### src/rtl/gray_counter_if.sv
// Control/status bundle for gray_counter: step/mode controls in, Gray code and strobes out.
interface gray_counter_if #(
  parameter int WIDTH = 4
);
  logic             start;
  logic             stop;
  logic             en;
  logic             up;
  logic             oneshot;
  logic             load;
  logic [WIDTH-1:0] load_bin;
  logic [WIDTH-1:0] g;
  logic             running;
  logic             tc;
  logic             done;

  modport master (
    output start, stop, en, up, oneshot, load, load_bin,
    input  g, running, tc, done
  );

  modport slave (
    input  start, stop, en, up, oneshot, load, load_bin,
    output g, running, tc, done
  );
endinterface

### src/rtl/gray_counter.sv
// Registered up/down Gray-code counter with load, wrap/one-shot modes and tc/done strobes.
// Latency: one edge from en to new code; no backpressure, en simply qualifies each step.
module gray_counter #(
  parameter int WIDTH = 4
) (
  input logic           clk,
  input logic           rst,
  gray_counter_if.slave bus
);

  typedef enum logic [1:0] {
    S_IDLE = 2'd0,
    S_RUN  = 2'd1,
    S_HALT = 2'd2
  } state_t;

  localparam logic [WIDTH-1:0] MAX = '1;
  localparam logic [WIDTH-1:0] ONE = WIDTH'(1);

  state_t           r_state;
  logic [WIDTH-1:0] r_bin;
  logic [WIDTH-1:0] r_g;
  logic             r_os;
  logic             r_running;
  logic             r_tc;
  logic             r_done;

  logic [WIDTH-1:0] w_bin_inc;
  logic [WIDTH-1:0] w_bin_dec;
  logic [WIDTH-1:0] w_start_val;
  logic             w_at_end;

  function automatic logic [WIDTH-1:0] to_gray(input logic [WIDTH-1:0] b);
    return b ^ (b >> 1);
  endfunction

  // Wrap falls out of modular add/sub, so the wrap step reuses the same paths.
  assign w_bin_inc   = r_bin + ONE;
  assign w_bin_dec   = r_bin - ONE;
  assign w_at_end    = bus.up ? (r_bin == MAX) : (r_bin == '0);
  assign w_start_val = bus.up ? '0 : MAX;

  always_ff @(posedge clk) begin
    if (rst) begin
      r_state   <= S_IDLE;
      r_bin     <= '0;
      r_g       <= '0;
      r_os      <= 1'b0;
      r_running <= 1'b0;
      r_tc      <= 1'b0;
      r_done    <= 1'b0;
    end else begin
      r_tc   <= 1'b0;
      r_done <= 1'b0;
      if (bus.load) begin
        r_bin <= bus.load_bin;
        r_g   <= to_gray(bus.load_bin);
      end else if (bus.stop) begin
        if (r_state != S_IDLE) begin
          r_state   <= S_IDLE;
          r_running <= 1'b0;
        end
      end else if (bus.start && r_state != S_RUN) begin
        r_state   <= S_RUN;
        r_os      <= bus.oneshot;
        r_running <= 1'b1;
        // Restarting after a one-shot run begins again from the start of range.
        if (r_state == S_HALT) begin
          r_bin <= w_start_val;
          r_g   <= to_gray(w_start_val);
        end
      end else if (r_state == S_RUN && bus.en) begin
        if (w_at_end && r_os) begin
          r_state   <= S_HALT;
          r_running <= 1'b0;
          r_done    <= 1'b1;
        end else begin
          r_tc  <= w_at_end;
          r_bin <= bus.up ? w_bin_inc : w_bin_dec;
          r_g   <= to_gray(bus.up ? w_bin_inc : w_bin_dec);
        end
      end
    end
  end

  assign bus.g       = r_g;
  assign bus.running = r_running;
  assign bus.tc      = r_tc;
  assign bus.done    = r_done;

endmodule

### src/flat_wrapper.sv
// flat-port wrapper written by rule: the top's interface ports become plain ports
module gray_counter_flat 
#(
  parameter int WIDTH = 4
)
  (clk, rst, bus_start, bus_stop, bus_en, bus_up, bus_oneshot, bus_load, bus_load_bin, bus_g, bus_running, bus_tc, bus_done);
  gray_counter_if #(.WIDTH(WIDTH)) bus_i ();
  input logic clk;
  input logic rst;
  input wire logic [$bits(bus_i.start)-1:0] bus_start;
  input wire logic [$bits(bus_i.stop)-1:0] bus_stop;
  input wire logic [$bits(bus_i.en)-1:0] bus_en;
  input wire logic [$bits(bus_i.up)-1:0] bus_up;
  input wire logic [$bits(bus_i.oneshot)-1:0] bus_oneshot;
  input wire logic [$bits(bus_i.load)-1:0] bus_load;
  input wire logic [$bits(bus_i.load_bin)-1:0] bus_load_bin;
  output wire logic [$bits(bus_i.g)-1:0] bus_g;
  output wire logic [$bits(bus_i.running)-1:0] bus_running;
  output wire logic [$bits(bus_i.tc)-1:0] bus_tc;
  output wire logic [$bits(bus_i.done)-1:0] bus_done;
  assign bus_i.start = bus_start;
  assign bus_i.stop = bus_stop;
  assign bus_i.en = bus_en;
  assign bus_i.up = bus_up;
  assign bus_i.oneshot = bus_oneshot;
  assign bus_i.load = bus_load;
  assign bus_i.load_bin = bus_load_bin;
  assign bus_g = bus_i.g;
  assign bus_running = bus_i.running;
  assign bus_tc = bus_i.tc;
  assign bus_done = bus_i.done;
  gray_counter #(.WIDTH(WIDTH)) u_core (.clk(clk), .rst(rst), .bus(bus_i));
endmodule
### config.mk
export PLATFORM = ihp-sg13g2
export DESIGN_NAME = gray_counter_flat
export DESIGN_NICKNAME = d
export VERILOG_FILES = /design/src/rtl/gray_counter_if.sv /design/src/rtl/gray_counter.sv /design/src/flat_wrapper.sv
export SDC_FILE = /design/constraint.sdc
export NUM_CORES = 1
export LEC_CHECK = 0
export ABC_CLOCK_PERIOD_IN_PS = 2800
export BUFFER_PORTS_ARGS = -buffer_cell sg13g2_buf_2
export CAP_MARGIN = 20
export CORE_AREA = 18 18 81 84
export DETAILED_ROUTE_END_ITERATION = 6
export DIE_AREA = 0 0 99 102
export PLACE_DENSITY = 0.69
export SLEW_MARGIN = 20
export SYNTH_ARGS = -nofsm -noshare
export SYNTH_HDL_FRONTEND = slang
export SYNTH_SLANG_ARGS = --single-unit
### constraint.sdc
create_clock -name clk -period 2.8 [get_ports clk]
set_input_delay 0.56 -clock clk [delete_from_list [all_inputs] [get_ports clk]]
set_output_delay 0.56 -clock clk [all_outputs]
set_load 0.02 [all_outputs]
Word level (Yosys, flattened, before mapping)
Index checks and enable logic that the tools add are counted.
Cells by class
  mux-type cells: 26
  bitwise logic cells: 6
  reduce and logical (&&, ||, !) cells: 13
  equal/unequal tests: 8
  add/sub/neg operators: 2
Operators by type and width (count)
  2-to-1 mux 4 bit: 14
  XOR 4 x 3 -> 4 bit: 3
  2-to-1 mux 2 bit: 5
  nonzero test 3 bit: 3
  AND reduction 4 bit: 2
  2-to-1 mux 1 bit: 7
  inequality test 2 x 1 -> 1 bit (second input constant): 3
  OR reduction 6 bit: 1
  OR reduction 5 bit: 1
  adder 4 x 1 -> 4 bit (second input constant): 1
  equality test 4 bit (second input constant): 1
  logical NOT 4 bit: 1
  subtractor 4 x 1 -> 4 bit (second input constant): 1
  logical AND 1 bit: 3
  inequality test 3 x 2 -> 1 bit (second input constant): 1
  inequality test 3 bit (second input constant): 1
  NOT 1 bit: 3
  AND reduction 3 bit: 1
  equality test 2 x 1 -> 1 bit (second input constant): 1
  equality test 2 bit (second input constant): 1
  nonzero test 2 bit: 1
Storage, ports and cells
  register bits: 14
  output and inout bits: 7
  input port bits: 12
  word-level logic and storage cells: 62

Depth between registers and ports, before layout
Gate-level depths: netlist of run 1.
  depth after elaboration: 8
  depth in mapped cells: 5
  gate-level depth less buffers: 5

Least setup slack after synthesis of run 1
OpenSTA, ideal clock, no wires.
  path type: input -> register
  from: in bus_up
  to: reg u_core.r_state[0]
  path slack: 1.466 ns
  setup time: 0.124 ns
  buffers on the path: 0
  data arrival time: 1.210 ns
  stages on the path: 5
  data required time: 2.676 ns
  cells stage by stage: and4_1 -> mux2_2 -> nand4_1 -> a221oi_1 -> nor2_1
On the way
  longest elaborated chain between the ends: 4
Ends and longest elaborated chain
  start: declaration: RTL line flat_wrapper.sv:13  | input wire logic [$bits(bus_i.up)-1:0] bus_up;
  2-to-1 mux 1 bit: RTL line gray_counter.sv:40  | assign w_at_end = bus.up ? (r_bin == MAX) : (r_bin == '0);
  logical AND 1 bit: RTL line gray_counter.sv:73  | if (w_at_end && r_os) begin
  nonzero test 3 bit (no source line)
  AND reduction 4 bit (no source line)
  end signal: assignment: RTL line gray_counter.sv:45  | r_state <= S_IDLE;
  end signal: assignment: RTL line gray_counter.sv:60  | r_state <= S_IDLE;
  end signal: assignment: RTL line gray_counter.sv:74  | r_state <= S_HALT;
  end: declaration: RTL line gray_counter.sv:20  | state_t r_state;
No other way between the ends.
A chain may end at the register's enable or synchronous reset.

Worst setup path in the final report of run 1
  from: in bus_up
  to: reg u_core.r_bin[2]
On the way
  longest elaborated chain between the ends: 6
  elaborated cells between the ends (all ways): 12
  classes of those cells: eq/ne: 1; mux: 9; reduce/logical: 2
Ends and longest elaborated chain
  2-to-1 mux 4 bit: RTL line gray_counter.sv:79  | r_bin <= bus.up ? w_bin_inc : w_bin_dec;
  2-to-1 mux 4 bit: RTL line gray_counter.sv:73
  2-to-1 mux 4 bit: RTL line gray_counter.sv:72  | end else if (r_state == S_RUN && bus.en) begin
  2-to-1 mux 4 bit: RTL line gray_counter.sv:63  | end else if (bus.start && r_state != S_RUN) begin
  2-to-1 mux 4 bit: RTL line gray_counter.sv:58  | end else if (bus.stop) begin
  2-to-1 mux 4 bit: RTL line gray_counter.sv:55  | if (bus.load) begin
  end signal: assignment: RTL line gray_counter.sv:56  | r_bin <= bus.load_bin;
  end signal: assignment: RTL line gray_counter.sv:69  | r_bin <= w_start_val;
  end signal: assignment: RTL line gray_counter.sv:79
  end: declaration: RTL line gray_counter.sv:21  | logic [WIDTH-1:0] r_bin;
Several ways; a longest one is shown, not always the timed one. The select of a mux whose other input is x is not followed.

==> results of run 1 <==
worst reg2reg max path, delay by kind of cell, from the launching register on:
kind	cells	stage delay [ps]
compound gates	1	160
flops	1	240
simple gates	4	660
through the flow:
stage	utilization, %	power [mW]	cells	instance area (um2)	hold slack, ps
6_report	44.4	0.366	132	1780	321
5_1_grt	44.4	0.383	132	1780	360
4_1_cts	44.4	0.369	132	1780	328
3_5_place_dp	43.8	0.313	129	1750	307
3_3_place_gp	43.8	0.312	129	1750	303
2_1_floorplan	-	0.292	112	1600	303
state kept, by name, summed over array words and instances (netlist names):
register and flops:
u_core.bus.g 4, u_core.r_bin 3, u_core.r_state 2, u_core.bus.done 1, u_core.bus.tc 1, u_core.r_os 1
synthesized netlist by cell type:
master / n
and4_1: 2
nand3b_1: 1
dfrbpq_1: 12
tiehi: 1
nor2b_1: 8
or3_1: 1
nand3_1: 1
and2_1: 1
nand4_1: 1
buf_1: 4
mux2_1: 2
nand2b_1: 2
and3_1: 1
xnor2_1: 4
inv_1: 8
a21oi_1: 4
or4_1: 1
o21ai_1: 5
a21o_1: 2
xor2_1: 3
nor2_1: 6
a21oi_2: 1
or2_1: 2
mux2_2: 1
a22oi_1: 4
nor2b_2: 1
nor4_2: 1
nor3_1: 1
nor2_2: 1
nor4_1: 4
nand2_1: 7
a221oi_1: 8
layout make-up:
class	instances	area (um2)	share of cell area, %
multi-input cells	76	851	47.8
flip-flops and latches	12	588	33.0
repair buffers	21	185	10.4
tie cells	12	87.1	4.89
inverters	8	43.5	2.44
clock buffers	3	27.2	1.53
metal layers:
| layer | global-route usage [%] | vias to the layer above | part of all wire (%) |
|---|---|---|---|
| Metal1 | - | 424 | - |
| Metal2 | 10.8 | 342 | 57 |
| Metal3 | 6.06 | 9 | 42 |
| Metal4 | 0 | 0 | 1.2 |
| Metal5 | 0 | - | 0 |
worst min-delay path by stage:
stage                          from               to  slack [ps]  depth (start not counted)
floorplan               u_core.r_os      u_core.r_os         300                          2
global placement    u_core.bus.g[2]  u_core.bus.g[2]         300                          2
detailed placement  u_core.bus.g[2]  u_core.bus.g[2]         310                          2
CTS                 u_core.bus.g[2]  u_core.bus.g[2]         330                          2
global route        u_core.bus.g[2]  u_core.bus.g[2]         360                          2
finish              u_core.bus.g[2]  u_core.bus.g[2]         320                          2
cell families (layout without fill, tap and decap cells):
group,count (synthesis),in the layout,synth area share [%]
simple gates,42,42,27.1
mux,3,3,3.70
compound gates,24,24,18.5
xor+xnor,7,7,6.69
buf+inv,12,32,4.78
flops,12,12,38.7
other cells,1,12,0.478
power groups by stage:
stage	clock (mW)	sequential [mW]	combinational, mW
after floorplan	0	0.252	0.0407
after global placement	0	0.251	0.0617
after detailed placement	0	0.251	0.0622
after CTS	0.0599	0.246	0.0625
after global routing	0.0680	0.246	0.0689
final	0.0568	0.246	0.0626
==> impl_metrics.ini, run 1 <==
[status]
status = finished, final reports clean

[clock_tree]
cts_max_path_buffers = 2
tritoncts = done
cts_hold_buf = 0
clock-root-buffer = buf_2
clkSinkCount = 12
htreeDepth = 1
worstSkewPairLatency_ps = 170
post-cts-setup-buffers = 0
clkSlewWorstSetupHoldPaths_ps = 70
cts_inserted_buffers = 3
cts_resized = 0

[global_route]
first_global_vias = 745
grt_start_max_net_pins = 9
grt_antenna_before_repair = 0
grt_pass1_wl_um = 4460
grt_remaining_overflow = 0
grt_use_total_pct = 4.09

[detailed_routing]
detail_route_metal4_wl_um = 34
drt-initial-drc-count = 41
drt_drc_violations_left = 0
drt_wl_total_um = 2850
drt-vias-per-instance = 5.87
wl_per_cell_um = 21.6
metal3_wirelength_um = 1190
routed-via-count = 775
routedLengthmetal2_um = 1620
drt_pre_antenna_iters = 4
antenna_left = 0

[placed_design]
io_buffer_count = 18
detailedPlacementHpwl_um = 2290
pre_cts_slack_ps = 1230
gp_congestion = 0.456

[yosys]
syn-instance-count = 101
yosys.area.top_type_share_pct = 38.7
post_syn_area_um2 = 1520
synth.ff_latch_count = 12
syn_area_per_cell_um2 = 15.0
synth_cell_types = 32
synth_top_cell_by_area = dfrbpq_1
ys_seq_area_share_pct = 38.7
synth_area_leaders = dfrbpq_1 39%, a221oi_1 7.6%, nor2b_1 4.8%
yosysWarnings = 1

[setup_path]
critPathLaunch = bus_up
path_buf_inv = 1
worst-r2r-setup-slack_ps = 1590
crit_path_cell_trace = buf_2, and4_1, mux2_2, a21oi_2, a21o_1, a221oi_1
start_kind = input port
crit_fanout = 8
reg2reg_to = u_core.r_bin[2]
endpoint = u_core.r_bin[2]
slowest_stage_cell_cp = and4_1
critical_path.endpoint_type = flip-flop
worstPathRequired_ps = 2820
timing.rr.start = u_core.r_state[0]
setup_cp_type = input port to flip-flop
worst_r2r_path_depth = 5
critical-path-max-stage-delay_ps = 190
largest_delay_contributor_family_on_the_critical_path = compound AO/OA/AOI/OAI gates
worst_ep_arrival_time_ps = 1410
crit_path_cell_count = 6

[timing]
worst_slew_pin_slew_ps = 320
setup_ws_ps = 1410
unrepaired_setup_endpoints_after_global_routing = no
period_minus_slack_ps = 1390
drv_fanout = 0
finalHoldViolCount = 0
max_freq_mhz = 718
setup_viol_count_final = 0
fin_crit_sh_pct = 49.8
report.final.slew_viol_count = 0
setup_tns_ps = 0
worst_case_headroom_to_the_max_slew_limit_pct = 87.2
timing.clock.skew_ps = 7.08

[final_layout]
nets_final = 146
antenna_diodes = 0
layout.filler_cells = 260
layout_common_cells = 21 x buf_2, 12 x dfrbpq_1, 12 x tiehi
final_layout_size_suffix_gt1_share_pct = 19.7
areaGrowthSynthToFinish_pct = 17.3
layout_commonest_cell = buf_2

[worst_hold_path]
hold_path.class = flip-flop to flip-flop

[floorplan]
io_pins = 19
die_h_um = 102
std_cell_rows = 17
coreArea_um2 = 4010
initial_utilization_pct = 37.9
tap-cell-count = 0
die-width_um = 99
die-area_um2 = 10100

[power]
peakVddDrop_uv = 997
power.net_switching_uw = 75.8
share_clk_of_total_power_pct = 15.5
leakage_nw = 143
power.share.sequential_pct = 67.4
power-per-cell-area_nw_per_um2 = 205
total_internal_power_uw = 290
p_sw_share_pct = 20.7
power_frac_comb_pct = 17.1

[flow_run]
max_cap_viol_count = 0
No activity file was read; power rests on OpenSTA's default activity.
==> inputs of run 2 (changes only) <==
- ABC_CLOCK_PERIOD_IN_PS: 2800 -> 1400
- clock period: 2.8 -> 1.4 ns (I/O delays scaled with it)
==> run 2 against run 1 <==
Register-to-register slack lost 1400 ps. Critical path depth is 1 lower. Largest power group unchanged. Sequential share of layout area shrank 0.13 points. Hold slack got worse by 71 ps. Clock skew down 4.7 ps. Non-clock buffer count up 1.
==> impl_metrics.ini, run 2 (synthesis results as in run 1) <==
[detailed_routing]
drt_pre_antenna_iters = 4
drt_drc_violations_left = 0
wl_per_cell_um = 20.9
antenna_left = 0
drt-vias-per-instance = 5.78
drt_wl_total_um = 2780
drt-initial-drc-count = 73
routed-via-count = 769

[clock_tree]
cts_max_path_buffers = 2
clkSlewWorstSetupHoldPaths_ps = 70
post-cts-setup-buffers = 0
cts_inserted_buffers = 3
clkSinkCount = 12
cts_resized = 0
clock-root-buffer = buf_2
tritoncts = done
cts_hold_buf = 0
htreeDepth = 1
worstSkewPairLatency_ps = 170

[timing]
setup_ws_ps = 187
setup_viol_count_final = 0
drv_fanout = 0
fin_crit_sh_pct = 86.6
setup_tns_ps = 0
timing.clock.skew_ps = 2.39
worst_case_headroom_to_the_max_slew_limit_pct = 88.7
unrepaired_setup_endpoints_after_global_routing = no
report.final.slew_viol_count = 0
whs_ps = 250
max_freq_mhz = 825
finalHoldViolCount = 0
period_minus_slack_ps = 1210
worst_slew_pin_slew_ps = 284

[final_layout]
number_of_flip_flops_under_the_largest_register_name = 4
antenna_diodes = 0
multiInputGateArea_um2 = 851
areaGrowthSynthToFinish_pct = 17.8
layout.filler_cells = 269
layout_common_cells = 21 x buf_2, 12 x dfrbpq_1, 12 x tiehi
finalNonFillerCells = 133
layout_commonest_cell = buf_2
final_layout_size_suffix_gt1_share_pct = 19.5
nets_final = 147
design_area_um2 = 1790
regArea_um2 = 588
postLayoutCoreUtil_pct = 44.6

[setup_path]
worst_ep_arrival_time_ps = 1230
start_kind = flip-flop
crit_fanout = 8
critical_path.endpoint_type = flip-flop
worst-r2r-setup-slack_ps = 190
worstPathRequired_ps = 1420
setup_cp_type = flip-flop to flip-flop
worst_r2r_path_depth = 5

[global_route]
grt_start_max_net_pins = 9
grt_antenna_before_repair = 0
first_global_vias = 758
grt_pass1_wl_um = 4310
grt_remaining_overflow = 0
grt_use_total_pct = 3.89

[floorplan]
coreArea_um2 = 4010
die_h_um = 102
die-width_um = 99
tap-cell-count = 0
std_cell_rows = 17
io_pins = 19
initial_utilization_pct = 37.9
die-area_um2 = 10100

[placed_design]
placed_cell_area_um2 = 1760
pre_cts_slack_ps = 126
placed_cells = 130
gp_congestion = 0.456
detailedPlacementHpwl_um = 2270
io_buffer_count = 18

[worst_hold_path]
min_path_cells = 2
hold_path.class = input port to flip-flop

[power]
leakage_nw = 142
peakVddDrop_uv = 1480
report.power.total_uw = 732
power-per-cell-area_nw_per_um2 = 409

[flow_run]
max_cap_viol_count = 0

[status]
status = finished, final reports clean
run 2: layout make-up:
type	count	area share [%]
clock buffer	3	1.52
tie	12	4.87
sequential	12	32.9
multi-input combinational	76	47.6
timing repair buffer	22	10.8
inverter	8	2.43
run 2: metal layers:
metal,vias to the layer above,track usage [%],wire (um)
Metal4,0,0,47
Metal2,328,10.4,1610
Metal5,-,0,0
Metal1,427,-,-
Metal3,14,5.65,1110
run 2: worst max-delay path, stage by stage, from the launching register on:
cell      delay, ps
dfrbpq_1        300
and4_1          210
mux2_2          140
a21oi_2          90
a21o_1          170
a221oi_1        160
run 2: path summary, 6_finish.rpt:
kind,startpoint,end
max,u_core.r_bin[1],u_core.r_bin[0]
max reg2reg,u_core.r_bin[1],u_core.r_bin[0]
min,rst,u_core.r_os
min reg2reg,u_core.bus.g[2],u_core.bus.g[2]
run 2: report_power, final:
part	internal (mW)	switching, mW
clock	0.0430	0.0695
sequential	0.481	0.0119
combinational	0.0560	0.0700
total	0.580	0.151
